<file path="src/rtl/load_store_unit.sv">
// RV32I memory-access stage: one data-memory transaction per request.
// Byte lanes, load extension, misalignment/illegal checks and bus timeout.
module load_store_unit #(
  parameter int WIDTH   = 32,
  parameter int TIMEOUT = 16
) (
  input  logic             clk,
  input  logic             reset,
  input  logic             start,
  input  logic             is_store,
  input  logic [2:0]       funct3,
  input  logic [WIDTH-1:0] addr,
  input  logic [WIDTH-1:0] wdata,
  output logic             busy,
  output logic             done,
  output logic [WIDTH-1:0] rdata,
  output logic             misaligned,
  output logic             illegal,
  output logic             bus_err,
  output logic             mem_req,
  output logic             mem_we,
  output logic [WIDTH-1:0] mem_addr,
  output logic [3:0]       mem_be,
  output logic [WIDTH-1:0] mem_wdata,
  input  logic             mem_ready,
  input  logic [WIDTH-1:0] mem_rdata
);

  localparam int CW = $clog2(TIMEOUT + 1);
  localparam logic [CW-1:0] LAST = CW'(TIMEOUT - 1);

  typedef enum logic [1:0] {
    IDLE,
    ACCESS,
    FINISH
  } state_t;

  state_t         state;
  logic           st_q;
  logic [2:0]     f3_q;
  logic [1:0]     lo_q;
  logic [CW-1:0]  cnt;

  logic             req_ill;
  logic             req_mis;
  logic [3:0]       req_be;
  logic [WIDTH-1:0] req_wd;
  logic [WIDTH-1:0] shf;
  logic [WIDTH-1:0] ext;

  always_comb begin
    req_mis = 1'b0;
    req_be  = 4'b1111;
    req_wd  = wdata;
    if (is_store)
      req_ill = !(funct3 inside {3'b000, 3'b001, 3'b010});
    else
      req_ill = funct3 inside {3'b011, 3'b110, 3'b111};
    case (funct3[1:0])
      2'b00: begin
        req_be = 4'b0001 << addr[1:0];
        req_wd = {4{wdata[7:0]}};
      end
      2'b01: begin
        req_be  = 4'b0011 << {addr[1], 1'b0};
        req_wd  = {2{wdata[15:0]}};
        req_mis = addr[0];
      end
      default: begin
        req_mis = addr[1:0] != 2'b00;
      end
    endcase
    req_mis = req_mis & !req_ill;
  end

  // Lane select is a right shift by the byte offset of the access.
  always_comb begin
    shf = mem_rdata >> {lo_q, 3'b000};
    case (f3_q)
      3'b000:  ext = {{24{shf[7]}}, shf[7:0]};
      3'b100:  ext = {24'b0, shf[7:0]};
      3'b001:  ext = {{16{shf[15]}}, shf[15:0]};
      3'b101:  ext = {16'b0, shf[15:0]};
      default: ext = mem_rdata;
    endcase
  end

  always_ff @(posedge clk or negedge reset) begin
    if (!reset) begin
      state      <= IDLE;
      st_q       <= 1'b0;
      f3_q       <= '0;
      lo_q       <= '0;
      cnt        <= '0;
      busy       <= 1'b0;
      done       <= 1'b0;
      rdata      <= '0;
      misaligned <= 1'b0;
      illegal    <= 1'b0;
      bus_err    <= 1'b0;
      mem_req    <= 1'b0;
      mem_we     <= 1'b0;
      mem_addr   <= '0;
      mem_be     <= 4'b0000;
      mem_wdata  <= '0;
    end else begin
      done <= 1'b0;
      unique case (state)
        IDLE: begin
          if (start) begin
            st_q <= is_store;
            f3_q <= funct3;
            lo_q <= addr[1:0];
            busy <= 1'b1;
            cnt  <= '0;
            if (req_ill || req_mis) begin
              illegal    <= req_ill;
              misaligned <= req_mis;
              done       <= 1'b1;
              state      <= FINISH;
            end else begin
              mem_req   <= 1'b1;
              mem_we    <= is_store;
              mem_addr  <= {addr[WIDTH-1:2], 2'b00};
              mem_be    <= req_be;
              mem_wdata <= req_wd;
              state     <= ACCESS;
            end
          end
        end
        ACCESS: begin
          cnt <= cnt + 1'b1;
          // mem_ready wins over a timeout on the same cycle.
          if (mem_ready || cnt == LAST) begin
            if (mem_ready && !st_q)
              rdata <= ext;
            bus_err <= !mem_ready;
            mem_req <= 1'b0;
            mem_we  <= 1'b0;
            mem_be  <= 4'b0000;
            done    <= 1'b1;
            state   <= FINISH;
          end
        end
        FINISH: begin
          busy       <= 1'b0;
          misaligned <= 1'b0;
          illegal    <= 1'b0;
          bus_err    <= 1'b0;
          state      <= IDLE;
        end
        default: state <= IDLE;
      endcase
    end
  end

endmodule

</file>
<file path="config.mk">
export PLATFORM = asap7
export DESIGN_NAME = load_store_unit
export DESIGN_NICKNAME = d
export VERILOG_FILES = /design/src/rtl/load_store_unit.sv
export SDC_FILE = /design/constraint.sdc
export NUM_CORES = 1
export LEC_CHECK = 0
export ABC_AREA = 1
export BUFFER_PORTS_ARGS = -buffer_cell BUFx2_ASAP7_75t_R
export CORE_UTILIZATION = 25
export CORNER = BC
export DETAILED_ROUTE_END_ITERATION = 12
export PLACE_DENSITY = 0.53
export SYNTH_ARGS = -nofsm -noshare
export SYNTH_HDL_FRONTEND = slang
export SYNTH_SLANG_ARGS = --single-unit
</file>
<file path="constraint.sdc">
# times in ps, capacitances in fF
create_clock -name clk -period 488 [get_ports clk]
set_input_delay 73.2 -clock clk [delete_from_list [all_inputs] [get_ports clk]]
set_output_delay 73.2 -clock clk [all_outputs]
set_load 0.5 [all_outputs]
</file>
After elaboration in Yosys (flattened, before gate mapping)
Cells that the tools add are included.
{ "classes": {"addsub": 1, "eq_ne": 16, "shift": 3, "mux": 36, "bitwise_logic": 2, "reduce_logical": 26} }
{ "op_table": {"columns": ["cell", "count"], "rows": [
  ["32-bit one-hot mux with 4 select lines", 1],
  ["32-bit one-hot mux with 2 select lines", 1],
  ["32-bit by 5-bit >> shifter with 16-bit output", 1],
  ["1-bit one-hot mux with 2 select lines", 8],
  ["4-bit one-hot mux with 2 select lines", 2],
  ["1-bit two-way mux", 15],
  ["3-bit == test (second input constant)", 4],
  ["4-bit two-way mux", 3],
  ["5-bit one-hot mux with 2 select lines", 1],
  ["2-bit AND reduction", 5],
  ["3-bit AND reduction", 3],
  ["2-bit inequality test (second input constant)", 4],
  ["2-bit nonzero test", 4],
  ["3-bit by 1-bit == test with 1-bit output (second input constant)", 2],
  ["3-bit by 2-bit == test with 1-bit output (second input constant)", 2],
  ["3-bit logical NOT", 2],
  ["2-bit two-way mux", 3],
  ["3-bit nonzero test", 2],
  ["5-bit by 1-bit adder with 5-bit output (second input constant)", 1],
  ["5-bit by 4-bit == test with 1-bit output (second input constant)", 1],
  ["5-bit two-way mux", 1],
  ["2-bit by 1-bit == test with 1-bit output (second input constant)", 2],
  ["1-bit logical NOT", 4],
  ["2-bit logical NOT", 2],
  ["9 further kinds", 10]
]} }
{ "word_totals": {"reg_bits": 118, "in_bits": 104, "output_inout_bits": 107, "word_cells": 100} }

Longest topological paths before layout
Gate-level depths: netlist of run 1.
{ "depth": {"word_depth": 10, "depth_mapped": 9, "mapped_depth_nobuf": 7} }

Worst setup path after synthesis of run 1
Ideal clock, no wire load.
{ "synth_path": {"path_type": "input to register", "startpoint": "in funct3[1]", "endpoint": "reg mem_wdata[22]", "setup_time_ps": 14.6, "arrival_time_ps": 206.0, "required_time_ps": 473.4, "path_slack_ps": 267.3, "path_stages": 8, "n_path_buf": 3, "cell_sequence": "BUFx4f NOR2x1 OAI21x1 NOR2x2 NAND2x2 BUFx6f BUFx6f OA21x2"} }
{ "synth_via": {"elab_chain_cells": 9, "elab_cells_between_ends": 19, "cone_classes": "6 x eq/ne; 3 x mux; 2 x bitwise; 8 x reduce/logical"} }
{ "synth_lines": {"columns": ["element", "line_no", "text"], "rows": [
  ["start: declaration", "11", "input logic [2:0] funct3,"],
  ["3-bit by 1-bit == test with 1-bit output (tied with other cells)", "56", "req_ill = !(funct3 inside {3'b000, 3'b001, 3'b010});"],
  ["3-bit nonzero test", "56", null],
  ["1-bit logical NOT", "56", null],
  ["1-bit two-way mux", "55", "if (is_store)"],
  ["1-bit logical NOT", "73", "req_mis = req_mis & !req_ill;"],
  ["1-bit AND", "73", null],
  ["1-bit logical OR", "116", "if (req_ill || req_mis) begin"],
  ["1-bit NOT (no line)", null, null],
  ["3-bit AND reduction (no line)", null, null],
  ["end signal: assignment", "126", "mem_wdata <= req_wd;"],
  ["end: declaration", "24", "output logic [WIDTH-1:0] mem_wdata,"]
]} }
Several ways; a longest one is shown, not always the timed one.
A chain may end at the register's enable or synchronous reset.

Worst setup path in the final report of run 1
{ "layout_path": {"startpoint": "reg state[1]", "endpoint": "reg mem_addr[6]"} }
{ "layout_via": {"elab_chain_cells": 2} }
{ "layout_lines": {"columns": ["element", "line_no", "text"], "rows": [
  ["start: declaration", "38", "state_t state;"],
  ["start signal: assignment", "90", "state <= IDLE;"],
  ["start signal: assignment", "120", "state <= FINISH;"],
  ["start signal: assignment", "127", "state <= ACCESS;"],
  ["2-bit logical NOT", "108", "unique case (state)"],
  ["3-bit AND reduction (no line)", null, null],
  ["end signal: assignment", "124", "mem_addr <= {addr[WIDTH-1:2], 2'b00};"],
  ["end: declaration", "22", "output logic [WIDTH-1:0] mem_addr,"]
]} }
No other way between the ends.

==> results of run 1 <==
## report_power, final
group	total [mW]	internal [mW]	switching, mW
clock	0.460	0.303	0.157
combinational	0.653	0.341	0.312
sequential	0.634	0.538	0.0963
## critical path, delay by kind of cell (launching register included)
family / cells / cell delay (ps)
AND/OR/NAND/NOR: 2 / 132
flip-flops: 1 / 63
buffers and inverters: 1 / 40
AO/OA/AOI/OAI: 1 / 24
## cell families after synthesis
family	share of synthesized area [%]
AO/OA/AOI/OAI	27.8
buffers and inverters	10.7
AND/OR/NAND/NOR	15.8
flip-flops	45.4
other	0.0888
XOR/XNOR	0.163
## sequential cells by signal (all words and copies together) (netlist names)
| register | cells |
|---|---|
| bus_err | 1 |
| busy | 1 |
| cnt | 5 |
| done | 1 |
| f3_q | 3 |
| illegal | 1 |
| lo_q | 2 |
| mem_addr | 30 |
| mem_be | 4 |
| mem_req | 1 |
| mem_wdata | 32 |
| mem_we | 1 |
| misaligned | 1 |
| rdata | 32 |
| st_q | 1 |
| state | 2 |
## final cells by class
class | instances | share of cell area (%)
Tap cell | 146 | 3.38
Clock inverter | 4 | 0.255
Sequential cell | 118 | 35.5
Inverter | 154 | 5.37
Clock buffer | 28 | 4.19
Timing Repair Buffer | 219 | 12.9
Tie cell | 120 | 4.17
Multi-Input combinational cell | 424 | 34.2
## layer usage
metal  share of wire [%]  wire, um
M2                    42      1050
M3                    44      1110
M4                    10       250
M5                   3.8        96
M6                     0         0
M7                     0         0
## cell usage in the layout, fill, tap and decap left out
cell         Yosys  layout
BUFx8            0       3
BUFx10           0      16
AOI221x1         7       7
INVx3            1       3
NOR2x2           1       1
AO32x1           2       2
INVx4            0       2
BUFx4            0       1
BUFx3            6      11
AOI21x1         57      57
AND4x1           2       2
NAND3x1          1       1
OR3x1            8       8
AO21x1          48      48
NAND2x1        102     102
OA21x2          72      72
AO22x1           2       2
OAI22x1          7       7
BUFx6f           3       1
BUFx2           29     210
TIEHIx1          1     118
XOR2x2           1       1
AND2x2          37      37
INVx1          153     153
DFFASRHQNx1    118     118
OAI21x1         52      52
TIELOx1          1       2
AND3x1           4       4
NAND2x2          2       2
NOR2x1          18      18
BUFx12           0       5
AO221x1          1       1
## stage by stage
| step | instances | setup WS (ps) | utilization (%) | area, sq um |
|---|---|---|---|---|
| detailed placement | 1181 | 135 | 30.8 | 120 |
| CTS | 1213 | 193 | 32.2 | 126 |
| finish | 1213 | 185 | 32.2 | 126 |
| global placement | 1181 | 141 | 30.8 | 120 |
| global route | 1213 | 169 | 32.2 | 126 |
| floorplan | 860 | 267 | - | 104 |
## how the worst max path moves through the flow
stage | from | slack (ps) | cells after the start | to
floorplan | funct3[1] | 267 | 8 | mem_wdata[22]
global placement | funct3[1] | 141 | 7 | mem_addr[14]
detailed placement | funct3[1] | 135 | 7 | mem_addr[6]
CTS | state[1] | 193 | 4 | mem_addr[6]
global route | state[1] | 169 | 4 | mem_addr[12]
finish | state[1] | 185 | 4 | mem_addr[6]
==> metrics.md, run 1 <==
| Metric | Value |
|---|---|
| Status | `completed` |
| Layout cell share with drive strength beyond 1 | `34.2%` |
| Die area | `477 sq um` |
| Pin count of the biggest net entering global routing | `51` |
| Gr busiest metal | `M2` |
| Worst hold slack | `10.1 ps` |
| Cts bufs inserted | `17` |
| Dpl hpwl | `1900 um` |
| Critical Path End Type | `flop` |
| Crit path DAT | `351 ps` |
| Top cells by count, synth | `INVx1 (153), DFFASRHQNx1 (118), NAND2x1 (102)` |
| Crit-path max cell delay | `73 ps` |
| Worst path cell trace | `AND3x1, NAND2x2, BUFx6f, OA21x2` |
| Worst reg2reg path depth | `4` |
| Initial core utilization | `25.2%` |
| Clock insertion delay at the later pin of the skew report | `66 ps` |
| Tmin final | `303 ps` |
| Inserted Diodes | `0` |
| Gpl congestion | `0.548` |
| Hold buffer count at CTS | `0` |
| Postcts setup bufs | `0` |
| Worst R2R End | `mem_addr[6]` |
| CP Max Fanout | `40` |
| FF-to-FF Start | `state[1]` |
| #FFs+latches synth | `118` |
| Pwr/cell area | `13900 nW/um^2` |
| Gr ovfl total | `0` |
| Leakage | `60.9 nW` |
| GRT Util Overall | `6.52%` |
| Drt drc | `0` |
| Register Area | `44.7 sq um` |
| Dominant synthesized flop cell | `DFFASRHQNx1` |
| Area occupied by multi-input gates | `43.1 sq um` |
| PortBufs | `208` |
| Yosys cell types | `28` |
| Die height | `21.8 um` |
| Routed Antenna Nets | `0` |
| Syn Area/Cell | `0.133 sq um` |
| Worst Path Required | `535 ps` |
| Most common cell in the synthesized netlist | `INVx1` |
| Mapped Cells | `742` |
| Wirelength, routed | `2510 um` |
| PostCTS Resize Cnt | `0` |
| Grt M4 use | `3.39%` |
| CP startpoint kind | `flop` |
| Setup CP Type | `reg2reg` |
| Htree depth | `4` |
| Ys async rst share | `100%` |
| Per-cell routed wire length | `2.07 um` |
| I/O pins | `211` |
| Core Region | `391 sq um` |
| First-pass GRT wire length | `3870 um` |
| Die Wd | `21.8 um` |
| Slew Limit Headroom | `48.1%` |
| Post-DR vias/cell | `6.06` |
| CTS tree | `done` |
| Hold/Removal Path Class | `in2async` |
| Final Max Slew Viols | `0` |
| Part of the Yosys area used for sequential elements | `45.4%` |
| CTS root buf | `BUFx4` |
| Netlist Area Pre-Place | `98.5 sq um` |
| TritonRoute pass-1 iters | `4` |
| Synth warnings | `1` |
| Row count | `73` |
| Top-area cell type share of the netlist area | `45.4%` |
| Worst slew pin tran | `166 ps` |
| Vias | `7356` |
| Clock slew at reported path FFs | `12 ps` |
| Dominant cell type by area after synthesis | `DFFASRHQNx1` |
| Highest clock rate | `3.30 GHz` |
| Maximum VDD drop | `3140 uV` |
| Fillers | `1950` |
| Final setup viols | `0` |
| Largest cells by area after synthesis | `DFFASRHQNx1 (45%), NAND2x1 (9.1%), OA21x2 (7.5%)` |
| Worst path slowest cell | `NAND2x2` |
| Worst R2R Setup Slack | `185 ps` |
| Nets | `1158` |
| M3 usage | `11.5%` |
| Global Route M2 Usage | `15.0%` |
| Period utilisation layout | `62.2%` |
| P&R area growth vs syn | `27.9%` |
| Clk sinks | `118` |
| Sum of negative setup slack | `0 ps` |
| Tot Pwr | `1.75 mW` |
| Total of max-cap violations | `0` |
| Clk_skew | `5.44 ps` |
| Vias in the first global route | `6931` |
| Max clock buf depth | `2` |
| Final Hold Fails | `0` |
| RSZ-0062 raised after global routing | `no` |
| Iter 0 DRT Violations | `130` |
No activity file was read; power rests on OpenSTA's default activity.
==> run 2: changes to the inputs <==
--- a/config.mk
+++ b/config.mk
@@ -5,12 +5,12 @@
 export SDC_FILE = /design/constraint.sdc
 export NUM_CORES = 1
 export LEC_CHECK = 0
-export ABC_AREA = 1
+export ABC_AREA = 0
 export BUFFER_PORTS_ARGS = -buffer_cell BUFx2_ASAP7_75t_R
 export CORE_UTILIZATION = 25
 export CORNER = BC
 export DETAILED_ROUTE_END_ITERATION = 12
-export PLACE_DENSITY = 0.53
+export PLACE_DENSITY = 0.54
 export SYNTH_ARGS = -nofsm -noshare
 export SYNTH_HDL_FRONTEND = slang
 export SYNTH_SLANG_ARGS = --single-unit
==> constraint.sdc (replaced) <==
# times in ps, capacitances in fF
create_clock -name clk -period 257 [get_ports clk]
set_input_delay 38.55 -clock clk [delete_from_list [all_inputs] [get_ports clk]]
set_output_delay 38.55 -clock clk [all_outputs]
set_load 0.5 [all_outputs]
==> run 2 against run 1 <==
Compared with the run above:
- worst setup slack worse by 160 ps
- sequential power is 96% higher
- combinational power is 96% higher
- highest routed layer unchanged
- largest cell class unchanged
- synthesized area is 3.9% lower
==> metrics.md, run 2 <==
| Metric | Value |
|---|---|
| CP Max Fanout | `29 (-28%)` |
| Dominant synthesized flop cell | `DFFASRHQNx1` |
| Vias | `7691 (+4.6%)` |
| Post-DR vias/cell | `6.22 (+2.5%)` |
| Commonest non-fill, non-tap cell in the layout | `BUFx2` |
| Hold/Removal Path Class | `in2reg` |
| Tmin final | `234 ps (-69.2 ps)` |
| Final Hold Fails | `0 (unchanged)` |
| Ys async rst share | `100% (unchanged)` |
| Dpl hpwl | `1940 um (+1.8%)` |
| Most frequent cells in the layout | `BUFx2 (275), INVx1 (141), DFFASRHQNx1 (118), TIEHIx1 (118), AND2x2 (79)` |
| Largest cells by area after synthesis | `DFFASRHQNx1 (47%), AND2x2 (7.3%), INVx1 (6.5%)` |
| Nets | `1186 (+2.4%)` |
| M2 Wirelength | `1040 um (-1.1%)` |
| Die area | `460 sq um (-3.6%)` |
| Layout cell share with drive strength beyond 1 | `45.8% (+12 points)` |
| Die Wd | `21.5 um (-1.8%)` |
| P&R area growth vs syn | `33.7%` |
| Most common cell in the synthesized netlist | `INVx1` |
| Worst path cell trace | `AND3x1, INVx1, OR2x2, BUFx6f, AOI21x1` |
| Period utilisation layout | `91.1% (+29 points)` |
| Initial core utilization | `25.5% (+0.25 points)` |
| Buf+Inv Stages, Crit Path | `2 (+1)` |
| First-pass GRT wire length | `3920 um (+1.3%)` |
| Critical Path End Type | `flop` |
| Status | `completed` |
| Drt drc | `0 (unchanged)` |
| Inserted Diodes | `0 (unchanged)` |
| Gpl congestion | `0.555 (+1.3%)` |
| TritonRoute pass-1 iters | `4 (unchanged)` |
| Cts bufs inserted | `17 (unchanged)` |
| Netlist Area Pre-Place | `94.6 sq um (-3.9%)` |
| I/O pins | `211 (unchanged)` |
| Row count | `71 (-2.7%)` |
| Crit-path max cell delay | `62 ps (-10 ps)` |
| Syn Area/Cell | `0.135 sq um (+1.8%)` |
| Slew Limit Headroom | `70.2% (+22 points)` |
| Gr ovfl total | `0 (unchanged)` |
| Critical path's top delay family | `simple AND/OR/NAND/NOR gates` |
| Top-area cell type share of the netlist area | `47.3% (+1.9 points)` |
| Top cells by count, synth | `INVx1 (141), DFFASRHQNx1 (118), AND2x2 (79)` |
| Routed Antenna Nets | `0 (unchanged)` |
| Sum of negative setup slack | `0 ps (unchanged)` |
| Wire length on M4 | `319 um (+28%)` |
| Dpl cell area | `117 sq um (-2.9%)` |
| Setup CP Type | `reg2reg` |
| PortBufs | `208 (unchanged)` |
| Per-cell routed wire length | `2.11 um (+1.9%)` |
| GRT Util Overall | `6.91% (+0.39 points)` |
| Die height | `21.5 um (-1.8%)` |
| Worst slew pin tran | `95.3 ps (-70.6 ps)` |
| Crit path DAT | `281 ps (-69 ps)` |
| Total of max-cap violations | `0 (unchanged)` |
| Yosys cell types | `34 (+21%)` |
| Clk_skew | `3.65 ps (-1.78 ps)` |
| Cell area after layout | `126 sq um (+0.45%)` |
| Clock insertion delay at the later pin of the skew report | `62 ps (-3 ps)` |
| Vias in the first global route | `7097 (+2.4%)` |
| Clk sinks | `118 (unchanged)` |
| Final Max Slew Viols | `0 (unchanged)` |
| Max clock buf depth | `2 (unchanged)` |
| CTS root buf | `BUFx4` |
| Synth warnings | `1 (unchanged)` |
| Fillers | `1840 (-5.6%)` |
| Pin count of the biggest net entering global routing | `44 (-14%)` |
| Regs by FF count | `mem_wdata: 32 flops, rdata: 32 flops, mem_addr: 30 flops` |
| Iter 0 DRT Violations | `172 (+32%)` |
| Pwr/cell area | `26300 nW/um^2 (+90%)` |
| Wirelength, routed | `2610 um (+3.9%)` |
| CTS tree | `done` |
| Core Region | `372 sq um (-4.9%)` |
| Finished Core Util | `34.0% (+1.8 points)` |
| Worst Path Required | `304 ps (-231 ps)` |
| Dominant cell type by area after synthesis | `DFFASRHQNx1` |
| Final setup viols | `0 (unchanged)` |
| M3 WL post-DR | `1170 um (+5.4%)` |
| #FFs+latches synth | `118 (unchanged)` |
| Worst path slowest cell | `DFFASRHQNx1` |
| Maximum VDD drop | `5740 uV (+83%)` |
| Highest clock rate | `4.27 GHz (+30%)` |
| RSZ-0062 raised after global routing | `no` |
| Htree depth | `4 (unchanged)` |
| Leakage | `63.8 nW (+4.8%)` |
| Part of the Yosys area used for sequential elements | `47.3% (+1.9 points)` |
| CP startpoint kind | `flop` |
| Clock slew at reported path FFs | `12 ps (about the same)` |
| Mapped Cells | `700 (-5.7%)` |
run 2: cell types whose count changed after synthesis, sizes merged, moves of 7 or more:
cell / previous run / this run
AND3: 4 / 29
NOR2: 19 / 8
OA211: 0 / 32
OA22: 0 / 7
OR3: 8 / 18
OAI21: 52 / 12
AND2: 37 / 79
OA21: 72 / 17
AOI21: 57 / 26
NAND2: 104 / 37
OR2: 0 / 10
INV: 154 / 144
AO21: 48 / 83
run 2: worst paths after layout:
path	start	endpoint	slack [ps]	cells past startpoint
min in group asynchronous	reset	st_q	7	3
worst min-delay path	is_store	mem_we	3	4
worst max-delay path	state[0]	mem_wdata[23]	23	5
max in group asynchronous	reset	mem_addr[27]	215	3
worst min register to register	mem_be[0]	mem_be[0]	38	1
worst max register to register	state[0]	mem_wdata[23]	23	5
run 2: cell type report:
cell class / count / area (sq um) / area share, %
inverters: 144 / 6.39 / 5.05
multi-input cells: 390 / 39.2 / 31.0
repair buffers: 291 / 21.7 / 17.2
clock buffers: 26 / 4.61 / 3.64
tie cells: 120 / 5.25 / 4.15
clock inverters: 6 / 0.467 / 0.369
flip-flops and latches: 118 / 44.7 / 35.4
well taps: 142 / 4.14 / 3.27
run 2: worst reg2reg max path, delay by kind of cell (launching register included):
kind            cells  stage delay, ps
compound gates      1              37
buf+inv             2              50
flops               1              62
simple gates        2              69
run 2: per-stage QoR:
step | hold slack [ps] | total power, mW | setup WS, ps | cells
3_5_place_dp | 38.4 | 2.53 | 37.7 | 1142
6_report | 3.42 | 3.33 | 22.8 | 1237
5_1_grt | 0.749 | 3.46 | 21.4 | 1237
4_1_cts | 0.0141 | 3.36 | 34.9 | 1231
3_3_place_gp | 38.0 | 2.53 | 39.4 | 1142
2_1_floorplan | 21.6 | 2.05 | 71.8 | 818
run 2: routing by layer:
metal  up-vias  part of all wire [%]  GRT usage, %
M3         482                    45          12.6
M4         102                    12          3.54
M1        2906                     -             -
M2        4201                    40          16.0
M7           -                     0             0
M5           0                   3.0          1.91
M6           0                     0             0
run 2: power breakdown:
part / total (mW) / switching (mW) / internal (mW)
registers: 1.24 / 0.169 / 1.07
clock network: 0.804 / 0.304 / 0.499
logic: 1.28 / 0.570 / 0.712
total: 3.33 / 1.04 / 2.28
run 2: repair_timing:
| item | CTS | global route |
|---|---|---|
| endpoints found under the setup margin | 0 | 0 |
| setup buffers | 0 | 0 |
| endpoints found under the hold margin | 74 | 6 |
| resized for setup | 0 | 0 |
| hold buffers | 57 | 6 |
run 2: cells by family (layout without fill, tap and decap cells):
kind of cell	count (synthesis)	after routing	share of synthesized area (%)
buffers and inverters	190	467	11.2
DFF	118	118	47.3
and+or+nand+nor	187	187	17.5
AOI/OAI and AO/OA	203	203	24.0
other	2	120	0.0925
==> run 3: changes to the inputs <==
--- a/config.mk
+++ b/config.mk
@@ -5,7 +5,7 @@
 export SDC_FILE = /design/constraint.sdc
 export NUM_CORES = 1
 export LEC_CHECK = 0
-export ABC_AREA = 0
+export ABC_AREA = 1
 export BUFFER_PORTS_ARGS = -buffer_cell BUFx2_ASAP7_75t_R
 export CORE_UTILIZATION = 25
 export CORNER = BC
==> run 3 against run 2 <==
Compared with the run above:
- sequential power decreased by 3%
- fmax increased by 3.5%
- clock skew decreased by 0.32 ps
- routed wire length increased by 1.7%
- global-route usage about the same
==> metrics.md, run 3 (same netlist as run 1, synthesis figures left out) <==
| Metric | Value |
|---|---|
| Crit-path most repeated cell | `NAND2x1` |
| Critical Path End Type | `flop` |
| Period utilisation layout | `88.0% (-3.1 points)` |
| Wire length on M4 | `249 um (-22%)` |
| GRT Util Overall | `6.90% (about the same)` |
| Clk sinks | `118 (unchanged)` |
| Tot Pwr | `3.34 mW (+0.53%)` |
| Most frequent cells in the layout | `BUFx2 (345), INVx1 (153), DFFASRHQNx1 (118), TIEHIx1 (118), NAND2x1 (102)` |
| Cell area after layout | `137 sq um (+7.9%)` |
| Die area | `477 sq um (+3.7%)` |
| Final WS setup | `30.8 ps (+8.02 ps)` |
| Max clock buf depth | `2 (unchanged)` |
| Core Region | `391 sq um (+5.1%)` |
| Gpl congestion | `0.553 (-0.40%)` |
| Worst path cell trace | `INVx1, AND3x1, NAND2x1, BUFx6f, AOI21x1, OAI21x1, NAND2x1` |
| I/O pins | `211 (unchanged)` |
| CP Max Fanout | `50 (+72%)` |
| Postcts setup bufs | `0 (unchanged)` |
| First-pass GRT wire length | `4140 um (+5.5%)` |
| Setup CP Type | `reg2reg` |
| PortBufs | `208 (unchanged)` |
| M3 WL post-DR | `1230 um (+4.9%)` |
| Vias | `8138 (+5.8%)` |
| Inserted Diodes | `0 (unchanged)` |
| Final Hold Fails | `0 (unchanged)` |
| Die height | `21.8 um (+1.8%)` |
| Worst slack, placed | `35.1 ps (-2.64 ps)` |
| Initial core utilization | `25.2% (-0.25 points)` |
| TritonRoute pass-1 iters | `4 (unchanged)` |
| Htree depth | `4 (unchanged)` |
| Finished Core Util | `34.9% (+0.92 points)` |
| Layout cell share with drive strength beyond 1 | `42.0% (-3.8 points)` |
| Worst hold slack | `4.43 ps (+1.01 ps)` |
| Per-cell routed wire length | `1.96 um (-7.2%)` |
| Tmin final | `226 ps (-8.02 ps)` |
| M2 Wirelength | `1090 um (+5.0%)` |
| Final setup viols | `0 (unchanged)` |
| RSZ-0062 raised after global routing | `no` |
| Highest clock rate | `4.42 GHz (+3.5%)` |
| Leakage | `67.7 nW (+6.0%)` |
| Crit-path max cell delay | `55 ps (-8 ps)` |
| CTS tree | `done` |
| Maximum VDD drop | `4970 uV (-13%)` |
| PostCTS Resize Cnt | `0 (unchanged)` |
| Sum of negative setup slack | `0 ps (unchanged)` |
| Slew Limit Headroom | `63.4% (-6.8 points)` |
| Status | `completed` |
| Inst Count DP | `1190 (+4.2%)` |
| CTS root buf | `BUFx4` |
| Clk_skew | `3.33 ps (-0.325 ps)` |
| Hold/Removal Path Class | `in2reg` |
| Regs by FF count | `mem_wdata: 32 flops, rdata: 32 flops, mem_addr: 30 flops` |
| Die Wd | `21.8 um (+1.8%)` |
| Total of max-cap violations | `0 (unchanged)` |
| Dpl hpwl | `1930 um (-0.47%)` |
| Nets | `1302 (+9.8%)` |
| CP startpoint kind | `flop` |
| Post-DR vias/cell | `6.00 (-3.5%)` |
| Pin count of the biggest net entering global routing | `51 (+16%)` |
| Final Max Slew Viols | `0 (unchanged)` |
| Gr ovfl total | `0 (unchanged)` |
| Worst Path Required | `305 ps (about the same)` |
| Vias in the first global route | `7746 (+9.1%)` |
| Pwr/cell area | `24500 nW/um^2 (-6.9%)` |
| Wirelength, routed | `2650 um (+1.7%)` |
| Dpl cell area | `121 sq um (+4.0%)` |
| Worst path slowest cell | `DFFASRHQNx1` |
| Crit path DAT | `274 ps (-7 ps)` |
| Routed Antenna Nets | `0 (unchanged)` |
| Clock insertion delay at the later pin of the skew report | `63 ps (about the same)` |
| Worst slew pin tran | `117 ps (+21.7 ps)` |
| Post-route insts no fill | `1356 (+9.6%)` |
| Cts bufs inserted | `17 (unchanged)` |
| Row count | `73 (+2.8%)` |
| Hold buffer count at CTS | `133 (+130%)` |
| Commonest non-fill, non-tap cell in the layout | `BUFx2` |
| Clock slew at reported path FFs | `11 ps (about the same)` |
| Iter 0 DRT Violations | `66 (-62%)` |
| Drt drc | `0 (unchanged)` |
| P&R area growth vs syn | `38.6%` |
run 3: worst paths after layout:
| check | start | end | slack, ps | cells after the start |
|---|---|---|---|---|
| min reg2reg | illegal | illegal | 39 | 1 |
| min | mem_ready | state[1] | 4 | 4 |
| max in group asynchronous | reset | mem_addr[13] | 192 | 4 |
| min in group asynchronous | reset | rdata[3] | 18 | 4 |
| max reg2reg | state[0] | rdata[9] | 31 | 7 |
| max | state[0] | rdata[9] | 31 | 7 |
run 3: per-layer routing:
metal | track usage (%) | vias up | share of wire (%)
M1 | - | 3122 | -
M2 | 15.6 | 4492 | 41
M3 | 13.0 | 424 | 46
M4 | 3.17 | 100 | 9.4
M5 | 2.26 | 0 | 3.1
M6 | 0 | 0 | 0
M7 | 0 | - | 0
run 3: report_power, final:
group / internal [mW] / leakage (nW) / switching [mW] / total [mW]
clock: 0.524 / 4.79 / 0.305 / 0.829
combinational: 0.697 / 48.9 / 0.622 / 1.32
sequential: 1.02 / 14.0 / 0.177 / 1.20
run 3: layout make-up:
cell class,instances,area [sq um]
Clock inverter,5,0.423
Clock buffer,26,4.81
Tap cell,146,4.26
Inverter,154,6.77
Timing Repair Buffer,363,27.2
Sequential cell,118,44.7
Multi-Input combinational cell,424,43.1
Tie cell,120,5.25
Fill cell,1953,254
run 3: worst max-delay path, delay by kind of cell (launching register included):
family          cells  cell delay, ps
compound gates      2              37
buf+inv             2              44
flops               1              55
simple gates        3              47
